### config.mk
export PLATFORM = ihp-sg13g2
export DESIGN_NAME = lutram_fifo64
export DESIGN_NICKNAME = d
export VERILOG_FILES = /design/src/rtl/lutram_pkg.sv /design/src/rtl/lutram_sdp64.sv /design/src/rtl/lutram_fifo64.sv
export SDC_FILE = /design/constraint.sdc
export NUM_CORES = 1
export LEC_CHECK = 0
export BUFFER_PORTS_ARGS = -buffer_cell sg13g2_buf_2
export CAP_MARGIN = 20
export CELL_PAD_IN_SITES_DETAIL_PLACEMENT = 0
export CELL_PAD_IN_SITES_GLOBAL_PLACEMENT = 2
export CORE_MARGIN = 20
export CORE_UTILIZATION = 30
export CTS_CLUSTER_DIAMETER = 80
export CTS_CLUSTER_SIZE = 8
export DETAILED_ROUTE_END_ITERATION = 6
export GPL_ROUTABILITY_DRIVEN = 1
export PLACE_DENSITY = 0.6
export SLEW_MARGIN = 40
export SYNTH_ARGS = -nofsm -noshare
export SYNTH_HDL_FRONTEND = slang
export SYNTH_HIERARCHICAL = 1
export SYNTH_SLANG_ARGS = --single-unit
### constraint.sdc
create_clock -name CLK -period 1.59 [get_ports CLK]
set_clock_uncertainty 0.1 [all_clocks]
set_input_delay 0.2385 -clock CLK [delete_from_list [all_inputs] [get_ports CLK]]
set_output_delay 0.2385 -clock CLK [all_outputs]
set_load 0.1 [all_outputs]
### src/rtl/lutram_pkg.sv
// Shared geometry constants for the 64-deep LUT-RAM FIFO.
package lutram_pkg;

    localparam int LUTRAM_DEPTH = 64;
    localparam int LUTRAM_AW    = 6;
    localparam int LUTRAM_LW    = 7;

endpackage

### src/rtl/lutram_sdp64.sv
// 64-deep distributed RAM: synchronous write port, asynchronous read port.
module lutram_sdp64
    import lutram_pkg::*;
#(
    parameter int DATA_W = 8
) (
    input  logic                 WCLK,
    input  logic                 WE,
    input  logic [LUTRAM_AW-1:0] A,
    input  logic [DATA_W-1:0]    D,
    input  logic [LUTRAM_AW-1:0] DPRA,
    output logic [DATA_W-1:0]    DPO
);

    // One 64x1 dual-port slice per data bit.
    for (genvar g = 0; g < DATA_W; g++) begin : g_slice
        logic [LUTRAM_DEPTH-1:0] bits;

        always_ff @(posedge WCLK) begin
            if (WE) begin
                bits[A] <= D[g];
            end
        end

        assign DPO[g] = bits[DPRA];
    end

endmodule

### src/rtl/lutram_fifo64.sv
// 64-entry LUT-RAM FIFO with a registered first-word-fall-through output.
module lutram_fifo64
    import lutram_pkg::*;
#(
    parameter int DATA_W = 8
) (
    input  logic                 CLK,
    input  logic                 RST,
    input  logic                 WR_EN,
    input  logic [DATA_W-1:0]    WR_DATA,
    output logic                 FULL,
    output logic                 RD_VALID,
    input  logic                 RD_READY,
    output logic [DATA_W-1:0]    RD_DATA,
    output logic [LUTRAM_LW-1:0] LEVEL,
    output logic                 ERR_OVF
);

    localparam logic [LUTRAM_LW-1:0] CNT_FULL = LUTRAM_LW'(LUTRAM_DEPTH);

    logic [LUTRAM_AW-1:0] wr_ptr;
    logic [LUTRAM_AW-1:0] rd_ptr;
    logic [LUTRAM_LW-1:0] ram_cnt;
    logic [LUTRAM_LW-1:0] ram_cnt_nxt;
    logic                 out_vld;
    logic                 out_vld_nxt;
    logic                 wr_acc;
    logic                 load;
    logic [DATA_W-1:0]    ram_dout;

    lutram_sdp64 #(
        .DATA_W (DATA_W)
    ) u_ram (
        .WCLK (CLK),
        .WE   (wr_acc),
        .A    (wr_ptr),
        .D    (WR_DATA),
        .DPRA (rd_ptr),
        .DPO  (ram_dout)
    );

    // FULL is registered, so a pop at full never frees room this cycle.
    assign wr_acc = WR_EN & ~FULL;
    assign load   = (ram_cnt != '0) & (~out_vld | RD_READY);

    always_comb begin
        ram_cnt_nxt = ram_cnt;
        unique case ({wr_acc, load})
            2'b10:   ram_cnt_nxt = ram_cnt + 1'b1;
            2'b01:   ram_cnt_nxt = ram_cnt - 1'b1;
            default: ram_cnt_nxt = ram_cnt;
        endcase
    end

    always_comb begin
        out_vld_nxt = out_vld;
        if (load) begin
            out_vld_nxt = 1'b1;
        end else if (out_vld & RD_READY) begin
            out_vld_nxt = 1'b0;
        end
    end

    always_ff @(posedge CLK) begin
        if (RST) begin
            wr_ptr  <= '0;
            rd_ptr  <= '0;
            ram_cnt <= '0;
            out_vld <= 1'b0;
            RD_DATA <= '0;
            FULL    <= 1'b0;
            LEVEL   <= '0;
            ERR_OVF <= 1'b0;
        end else begin
            if (wr_acc) begin
                wr_ptr <= wr_ptr + 1'b1;
            end
            if (load) begin
                rd_ptr  <= rd_ptr + 1'b1;
                RD_DATA <= ram_dout;
            end
            if (WR_EN & FULL) begin
                ERR_OVF <= 1'b1;
            end
            ram_cnt <= ram_cnt_nxt;
            out_vld <= out_vld_nxt;
            FULL    <= (ram_cnt_nxt == CNT_FULL);
            LEVEL   <= ram_cnt_nxt + LUTRAM_LW'(out_vld_nxt);
        end
    end

    assign RD_VALID = out_vld;

endmodule

==> key figures, run 1 <==
Synthesis
  – Yosys cell types: around 40
  – Syn Inst Count: between 1,500 and 2,000
  – Synth Area per Inst: about 27 um2
  – Post-Syn Area: 48,580 um2
  – Top cell type by total area after synthesis: dfrbpq_1
  – Synthesized flop and latch total: approximately 550
  – Seq/Total Area, Yosys: ~55%
  – Yosys Warn Count: 4
  – Post-synth top area share: 55.36%
  – Top cells by area, synth: dfrbpq_1, mux2_1, mux4_1, buf_8, buf_4
  – Most used flip-flop cell after synthesis: dfrbpq_1

Clocking
  – Worst-case clock buffer depth: 3
  – H-tree Lvls: 4
  – Worst-path clk slew: 0.03 ns
  – Clock Root Buffer: buf_16
  – CTS tree: done
  – Clk sinks: 549
  – Clock insertion delay at the later pin of the skew report: ~0.35 ns
  – Num CTS Buffers: 89

Worst setup path
  – Crit path launch: rd_ptr[3]
  – WP data required: between 1.5 and 2 ns
  – WS Path Type: reg -> reg
  – FF-to-FF Start: rd_ptr[3]
  – Startpoint types: register
  – Critical Path Slowest Stage Cell: nand3_1
  – Critical-path maximum fanout: 6
  – Crit-path max cell delay: between 0.2 and 0.3 ns
  – Worst path cell trace: buf_2 -> buf_8 -> nand2_2 -> buf_8 -> inv_1 -> buf_2 -> nand3_1 -> nand4_1 -> o21ai_1 -> nand2_1 -> a21oi_1
  – CP Capture Type: register
  – Critical Path AT: 1.76 ns

Place
  – Dpl cell area: roughly 54,000 um2
  – I/O Buffers: 29
  – Final HPWL DP: between 70 and 80 mm
  – Gpl congestion: ~0.46
  – Pre-CTS setup slack: -0.2457 ns
  – Inst Count DP: roughly 2,500

Die
  – Starting Density: a little under a third
  – Total die area: 195,700 um2
  – Die Height: around 440 um
  – Die Width: roughly 440 um
  – Core box area: around 160,000 um2
  – Num rows: around 110
  – Ports: 30
  – Well Taps: 0

Final layout
  – Nets: about 2,600
  – Multi-input logic area: ~18,000 um2
  – P&R area growth vs syn: 22.87%
  – Sequential Area: approximately 27,000 um2
  – Post-Layout Cell Count: around 2,600
  – Final Cell Area: approximately 60,000 um2
  – Proportion of layout cells with a drive suffix above 1: between 10% and 20%
  – Final antenna diode count: 0
  – Filler cell count: approximately 9,500

Global routing
  – GR Util All Layers: 7.013%
  – GRT Residual Overflow: 0
  – Antenna violations before repair: 0
  – First-pass GRT wire length: approximately 150 mm
  – Largest net degree at the start of global routing: 17
  – Vias in the first global route: ~17,000

STA
  – Fin crit share: 102.7%
  – Post-route setup TNS: -0.07154 ns
  – Minimum clock period: around 1.6 ns
  – WHS: 0.07262 ns
  – RSZ-0062 raised after global routing: yes
  – Hold Violations, Final: 0
  – Max-fanout violation count: 1
  – Slew HR: 85.15%
  – Final Max Tran Viols: 0
  – Final setup viols: 3
  – Worst-Margin Slew: 0.3722 ns
  – Max frequency: about 600 MHz
  – Worst setup margin: -0.04216 ns

Flow run
  – Max cap viols: 0

Outcome
  – Failing checks: fanout limit, setup timing
  – Run status: finished, violations left

Hold path
  – Worst Hold Class: in -> reg
  – Worst hold start: RST

Power
  – PD cells: 637.4 nW/um2
  – Lkg Pwr: ~6.7 uW
  – IR drop worst, VDD: slightly above 9 mV

Route
  – Via count: 15,370
  – Routed WL: approximately 110 mm
  – Routed WL per cell: between 40 and 50 um
  – DRT Pass-1 Iters: 6
  – Via-to-Cell Ratio: roughly 5.8
  – Final antenna-violating net count: 0
  – DRT iter0 DRCs: 519
  – Remaining DRCs: 0
-- power by group --
part / internal, uW / total (uW) / switching [uW]
Combinational: 2580 / 4830 / 2250
Clock: 9020 / 13600 / 4560
Sequential: 19400 / 19600 / 251
Total: 31000 / 38100 / 7050
-- routing by layer --
metal | share of wire (%) | vias to the layer above | wire length [um] | GRT usage [%]
Metal5 | 0.0057 | - | 6 | 0
Metal4 | 0.22 | 2 | 233 | 0
Metal3 | 48 | 58 | 50820 | 12.38
Metal2 | 52 | 7101 | 54600 | 15.98
Metal1 | - | 8208 | - | -
-- cells in the mapped netlist, types with 11 or more instances --
cell / number
a21oi_1: 13
buf_1: 63
buf_16: 14
buf_2: 19
buf_4: 56
buf_8: 49
dfrbpq_1: 549
mux2_1: 552
mux4_1: 131
nand2_1: 42
nand2b_1: 15
nand3_1: 15
nor2_1: 77
nor2_2: 15
nor2b_1: 12
nor3_1: 23
o21ai_1: 28
xnor2_1: 11
xor2_1: 12
-- registers in the layout, summed over array words and instances (netlist names) --
register	flops
ERR_OVF	1
wr_ptr	6
ram_cnt	7
LEVEL	7
RD_VALID	1
FULL	1
rd_ptr	6
u_ram/g_slice.bits	512
RD_DATA	8
-- final cells by class --
cell class	instances	area share (%)
flip-flops and latches	549	45.07
multi-input cells	1027	30.97
repair buffers	395	9.562
clock buffers	99	7.486
tie cells	549	6.675
inverters	13	0.1307
clock inverters	8	0.1064
-- worst paths after layout --
| check | endpoint | slack [ns] | cells after the start |
|---|---|---|---|
| setup / recovery | RD_DATA[7] | -0.04 | 11 |
| setup reg to reg | RD_DATA[7] | -0.04 | 11 |
| hold reg to reg | ERR_OVF | 0.19 | 2 |
| hold / removal | rd_ptr[2] | 0.07 | 2 |
-- kinds of logic after synthesis --
| logic type | after synthesis | share of synthesized area [%] |
|---|---|---|
| AOI/OAI and AO/OA | 53 | 1.075 |
| xor gates and xnor gates | 23 | 0.6872 |
| buffers and inverters | 214 | 6.816 |
| DFF | 549 | 55.36 |
| muxes | 684 | 30.93 |
| other | 2 | 0.02988 |
| and+or+nand+nor | 267 | 5.105 |
-- stage by stage --
stage | util, % | power [uW]
after floorplan | - | 23000
after global placement | 33.97 | 24320
after detailed placement | 33.97 | 24310
after CTS | 37.18 | 38100
after global routing | 37.39 | 39100
final | 37.39 | 38050
-- cells in the final DEF, fill, tap and decap left out, types with 6 or more instances in the layout --
master    instances
tiehi           549
mux2_1          544
dfrbpq_1        543
buf_1           150
mux4_1          131
buf_16          117
buf_8           107
buf_2            90
nor2_1           70
nand2_1          38
o21ai_1          28
buf_4            26
nor2_2           22
nor3_1           18
nand3_1          15
nand2b_1         15
a21oi_1          13
xor2_1           12
nor2b_1          12
xnor2_1          11
inv_1            10
or3_1            10
mux2_2            9
inv_2             9
nand4_1           8
nor3_2            8
nor4_2            7
nor4_1            7
nand2_2           7
dfrbpq_2          6
nor2b_2           6
or4_1             6
-- critical path: cells and delay by family (launching register included) --
family,cells,cell delay [ns]
DFF,1,0.21
AOI/OAI and AO/OA,2,0.14
and+or+nand+nor,4,0.59
buffers and inverters,5,0.50
-- timing repair --
action                     in CTS  in global routing
pin swaps                      12                 14
setup endpoints to repair       8                 35
hold endpoints to repair        8                  3
hold buffers                    3                  1
gates resized for setup        45                 38
setup buffers                  11                  8
Note: power is estimated with default switching activity, not from simulation.
==> inputs of run 2 (changes only) <==
Settings changed: BUFFER_PORTS_ARGS -buffer_cell sg13g2_buf_2 to not set, DONT_BUFFER_PORTS set to 1.
==> key figures, run 2 (same netlist as run 1, synthesis figures left out) <==
Worst setup path
  – CP Capture Type: register
  – Critical Path AT: 1.79 ns (+0.03 ns)
  – Critical-path maximum fanout: 8 (+2)
  – Startpoint types: register
  – WS Path Type: reg -> reg
  – WP data required: 1.71 ns (about the same)

Final layout
  – Filler cell count: 9,544 (+0.28%)
  – Final antenna diode count: 0 (unchanged)
  – Largest registers: u_ram/g_slice.bits (512), RD_DATA (8)
  – Most frequent cells in the layout: tiehi, mux2_1, dfrbpq_1
  – Nets: 2,580 (-2.1%)
  – Proportion of layout cells with a drive suffix above 1: 14.00% (-1.9 points)
  – Top reg by flops: u_ram/g_slice.bits
  – Max reg flops: 512 (unchanged)
  – P&R area growth vs syn: 21.61%

Power
  – Reg power frac: 52.3% (+0.7 points)
  – Lkg Pwr: 6.722 uW (+0.43%)
  – Psw: 6947 uW (-1.5%)
  – Switch share: 18.41% (-0.13 points)
  – Clock share of power: 35.7% (about the same)
  – Share of power burned in combinational logic: 12.1% (-0.6 points)
  – IR drop worst, VDD: 16.73 mV (+80%)
  – Pwr Total: 37,730 uW (-0.84%)
  – P_int: 30,780 uW (-0.68%)
  – PD cells: 638.6 nW/um2 (+0.19%)

Global routing
  – GRT Residual Overflow: 0 (unchanged)
  – GR Util All Layers: 7.031% (+0.018 points)
  – Antenna violations before repair: 1 (+1)
  – Vias in the first global route: 17,230 (-1.4%)
  – First-pass GRT wire length: 150.4 mm (-0.42%)
  – Largest net degree at the start of global routing: 65 (+48)

Route
  – Final antenna-violating net count: 0 (unchanged)
  – Routed WL: 107.7 mm (+1.9%)
  – Via count: 15,320 (-0.30%)
  – DRT Pass-1 Iters: 5 (-1)
  – Wire length on Metal2: 54.61 mm (about the same)
  – Via-to-Cell Ratio: 5.925 (+1.8%)
  – Metal4 wire len: 882 um (+280%)
  – Routed WL per cell: 41.65 um (+4.1%)
  – Remaining DRCs: 0 (unchanged)
  – Metal3 routed WL: 52.16 mm (+2.6%)
  – DRT iter0 DRCs: 556 (+7.1%)
  – Top Layer Used: Metal5

Flow run
  – Max cap viols: 0 (unchanged)

Outcome
  – Failing checks: hold timing, fanout limit, setup timing
  – Run status: finished, violations left

Die
  – Die Height: 442.4 um (unchanged)
  – Total die area: 195,700 um2 (unchanged)
  – Ports: 30 (unchanged)
  – Num rows: 105 (unchanged)
  – Well Taps: 0 (unchanged)
  – Core box area: 159,600 um2 (unchanged)
  – Starting Density: 30.43% (unchanged)
  – Die Width: 442.4 um (unchanged)

STA
  – Post-route setup TNS: -0.2608 ns (-0.1893 ns)
  – Final Max Tran Viols: 0 (unchanged)
  – Slew HR: 78.95% (-6.2 points)
  – Minimum clock period: 1.670 ns (+0.03782 ns)
  – RSZ-0062 raised after global routing: yes
  – WHS: -0.1392 ns (-0.2118 ns)
  – Hold Violations, Final: 239 (+239)
  – Max frequency: 598.8 MHz (-2.3%)
  – Worst setup margin: -0.07997 ns (-0.03782 ns)
  – Worst-Margin Slew: 0.5277 ns (+0.1554 ns)
  – Max-fanout violation count: 2 (+1)
  – Final setup viols: 6 (+3)
  – Fin crit share: 105.0% (+2.4 points)

Clocking
  – Clock Root Buffer: buf_16
  – Num CTS Buffers: 89 (unchanged)
  – Worst-path clk slew: 0.03 ns (about the same)
  – Worst-case clock buffer depth: 3 (unchanged)
  – CTS tree: done
  – Clk sinks: 549 (unchanged)
  – H-tree Lvls: 4 (unchanged)
  – Clock insertion delay at the later pin of the skew report: 0.34 ns (about the same)

Place
  – Final HPWL DP: 72.21 mm (-6.8%)
  – I/O Buffers: 0 (-100%)
  – Gpl congestion: 0.4588 (-0.46%)

Hold path
  – Worst Hold Class: in -> reg
run 2: cell count changes in the layout (fill, tap and decap cells not counted), moves of 8 or more:
cell	delta
buf_4	+8
buf_1	-33
buf_2	-38
dlygate4sd3_1	+28
buf_8	-16
run 2: worst max-delay path, stage by stage (launching register included):
cell and delay (ns):
dfrbpq_2 0.21, buf_16 0.10, buf_4 0.15, buf_8 0.11, mux4_1 0.24, or3_1 0.19, o21ai_1 0.10, nor4_2 0.09
mux2_1 0.14, nand2_2 0.04, a21oi_2 0.06
run 2: area by class of cell:
cell class | instances | area, um2 | area share [%]
Sequential cell | 549 | 26910 | 45.54
Multi-Input combinational cell | 1027 | 18480 | 31.28
Inverter | 13 | 78.02 | 0.1321
Tie cell | 549 | 3984 | 6.744
Timing Repair Buffer | 339 | 5124 | 8.672
Clock inverter | 11 | 83.46 | 0.1413
Clock buffer | 98 | 4424 | 7.487
run 2: what timing repair did:
| action | 4_1_cts | 5_1_grt |
|---|---|---|
| hold endpoints to repair | 133 | 31 |
| setup endpoints to repair | 8 | 47 |
| pin swaps | 7 | 17 |
| gates resized for setup | 23 | 28 |
| hold buffers | 27 | 4 |
| setup buffers | 13 | 12 |
run 2: power groups by stage:
| stage | clock network, uW | registers, uW | logic, uW |
|---|---|---|---|
| 2_1_floorplan | 0 | 20100 | 2920 |
| 3_3_place_gp | 0 | 19900 | 4230 |
| 3_5_place_dp | 0 | 19900 | 4230 |
| 4_1_cts | 13600 | 19700 | 4470 |
| 5_1_grt | 14100 | 19800 | 4850 |
| 6_report | 13500 | 19700 | 4550 |
run 2: final timing paths:
check	from	end	slack [ns]	depth (start not counted)
max	rd_ptr[2]	RD_DATA[3]	-0.08	10
max reg2reg	rd_ptr[2]	RD_DATA[3]	-0.08	10
min	RST	RD_DATA[3]	-0.14	1
min reg2reg	RD_DATA[2]	RD_DATA[2]	0.21	2
run 2: metal layers:
layer   global-route usage [%]  vias to the layer above
Metal1                       -                     8088
Metal2                   15.93                     7111
Metal3                   12.47                      115
Metal4                0.004252                        9
Metal5                       0                        -
run 2: per-stage QoR:
| step | instance area (um2) | util, % | hold WS, ns | setup slack, ns | cells |
|---|---|---|---|---|---|
| global placement | 53450 | 33.48 | 0.2048 | -0.2107 | 2407 |
| global route | 59080 | 37.01 | -0.2106 | -0.1501 | 2586 |
| floorplan | 52560 | - | 0.1985 | 0.005113 | 2339 |
| finish | 59080 | 37.01 | -0.1392 | -0.07997 | 2586 |
| CTS | 58670 | 36.75 | -0.1958 | -0.09027 | 2555 |
| detailed placement | 53450 | 33.48 | 0.2031 | -0.1563 | 2407 |
==> inputs of run 3 (changes only) <==
Settings changed: HOLD_SLACK_MARGIN set to 0.08, MAX_ROUTING_LAYER set to Metal4.
==> key figures, run 3 (same netlist as run 1, synthesis figures left out) <==
Clocking
  – Worst-path clk slew: 0.03 ns (about the same)
  – Clock insertion delay at the later pin of the skew report: 0.34 ns (about the same)
  – Num CTS Buffers: 89 (unchanged)
  – Clock Root Buffer: buf_16
  – Worst-case clock buffer depth: 3 (unchanged)
  – Clk sinks: 549 (unchanged)
  – CTS tree: done
  – H-tree Lvls: 4 (unchanged)

Worst setup path
  – Critical Path AT: 1.77 ns (-0.02 ns)
  – WS Path Type: reg -> reg
  – WP data required: 1.71 ns (about the same)
  – Critical-path maximum fanout: 8 (unchanged)
  – Startpoint types: register
  – CP Capture Type: register

STA
  – Fin crit share: 104.2% (-0.80 points)
  – WHS: -0.1355 ns (+0.003689 ns)
  – Worst setup margin: -0.06722 ns (+0.01275 ns)
  – Max frequency: 603.4 MHz (+0.77%)
  – Hold Violations, Final: 26 (-89%)
  – Final Max Tran Viols: 0 (unchanged)
  – Worst-Margin Slew: 0.7230 ns (+0.1954 ns)
  – Minimum clock period: 1.657 ns (-0.01275 ns)
  – Slew HR: 71.16% (-7.8 points)
  – RSZ-0062 raised after global routing: yes
  – Final setup viols: 6 (unchanged)
  – Max-fanout violation count: 10 (+8)

Final layout
  – Post-Layout Cell Count: 2,617 (+1.2%)
  – Largest registers: u_ram/g_slice.bits (512), RD_DATA (8)
  – Proportion of layout cells with a drive suffix above 1: 14.15% (+0.15 points)
  – Max reg flops: 512 (unchanged)
  – Nets: 2,595 (+0.58%)
  – Top reg by flops: u_ram/g_slice.bits
  – Final Cell Area: 59,560 um2 (+0.82%)
  – Fin util: 37.31% (+0.30 points)
  – Most frequent cells in the layout: tiehi, mux2_1, dfrbpq_1
  – P&R area growth vs syn: 22.60%

Die
  – Die Width: 442.4 um (unchanged)
  – Total die area: 195,700 um2 (unchanged)
  – Core box area: 159,600 um2 (unchanged)
  – Num rows: 105 (unchanged)
  – Starting Density: 30.43% (unchanged)
  – Well Taps: 0 (unchanged)
  – Die Height: 442.4 um (unchanged)
  – Ports: 30 (unchanged)

Place
  – Final HPWL DP: 72.21 mm (unchanged)
  – Inst Count DP: 2,407 (unchanged)
  – Gpl congestion: 0.5612 (+22%)
  – Dpl cell area: 53,450 um2 (unchanged)
  – I/O Buffers: 0 (unchanged)
  – Pre-CTS setup slack: -0.1563 ns (unchanged)

Power
  – PD cells: 636.0 nW/um2 (-0.42%)
  – IR drop worst, VDD: 9.135 mV (-45%)
  – Lkg Pwr: 6.698 uW (-0.34%)

Route
  – Via-to-Cell Ratio: 5.884 (-0.70%)
  – Routed WL per cell: 41.49 um (-0.40%)
  – Remaining DRCs: 0 (unchanged)
  – Final antenna-violating net count: 0 (unchanged)
  – Via count: 15,400 (+0.49%)
  – DRT Pass-1 Iters: 4 (-1)
  – Routed WL: 108.6 mm (+0.80%)
  – DRT iter0 DRCs: 562 (+1.1%)

Hold path
  – Worst Hold Class: in -> reg

Outcome
  – Run status: finished, violations left
  – Failing checks: hold timing, fanout limit, setup timing

Global routing
  – First-pass GRT wire length: 149.2 mm (-0.79%)
  – Vias in the first global route: 17,380 (+0.83%)
  – GRT Residual Overflow: 0 (unchanged)
  – Largest net degree at the start of global routing: 65 (unchanged)
  – Antenna violations before repair: 4 (+3)
  – GR Util All Layers: 9.583% (+2.6 points)

Flow run
  – Max cap viols: 0 (unchanged)
run 3: layout make-up:
type | count | area (um2)
multi-input combinational | 1027 | 18480
sequential | 549 | 26910
timing repair buffer | 354 | 5518
antenna | 16 | 87.09
inverter | 13 | 78.02
clock inverter | 11 | 83.46
tie | 549 | 3984
fill | 9526 | 100100
clock buffer | 98 | 4424
run 3: metal layers:
metal / vias up / track usage, % / wire, um
Metal4: 0 / 0.02551 / 1281
Metal1: 8148 / - / -
Metal3: 100 / 12.43 / 52790
Metal2: 7150 / 15.59 / 54500
Metal5: - / - / 0
run 3: worst paths after layout:
path / startpoint / endpoint / slack (ns) / cells past startpoint
worst max-delay path: rd_ptr[2] / RD_DATA[5] / -0.07 / 10
worst min-delay path: RST / LEVEL[5] / -0.14 / 1
worst max register to register: rd_ptr[2] / RD_DATA[5] / -0.07 / 10
worst min register to register: RD_DATA[2] / RD_DATA[2] / 0.21 / 2
run 3: report_power, final:
| part | switching [uW] | internal [uW] |
|---|---|---|
| clock | 4510 | 8940 |
| combinational | 2220 | 2490 |
| sequential | 332 | 19400 |
run 3: timing repair:
item | CTS | global route
endpoints found under the hold margin | 381 | 209
setup buffers | 13 | 12
hold buffers | 22 | 12
pin swaps | 7 | 22
endpoints found under the setup margin | 8 | 61
gates resized for setup | 23 | 37
run 3: through the flow:
stage          total power (uW)  setup TNS (ns)
2_1_floorplan             23000               0
3_3_place_gp              24110         -0.7680
3_5_place_dp              24110         -0.6270
4_1_cts                   37800          -1.543
5_1_grt                   38870          -1.024
6_report                  37880         -0.2965
run 3: worst max-delay path, stage by stage, from the launching register on:
cell      delay, ns
dfrbpq_2       0.21
buf_4          0.11
buf_16         0.08
buf_8          0.09
buf_2          0.12
mux4_1         0.30
o21ai_1        0.12
nor4_1         0.08
or4_1          0.21
nand2_1        0.05
a21oi_1        0.07
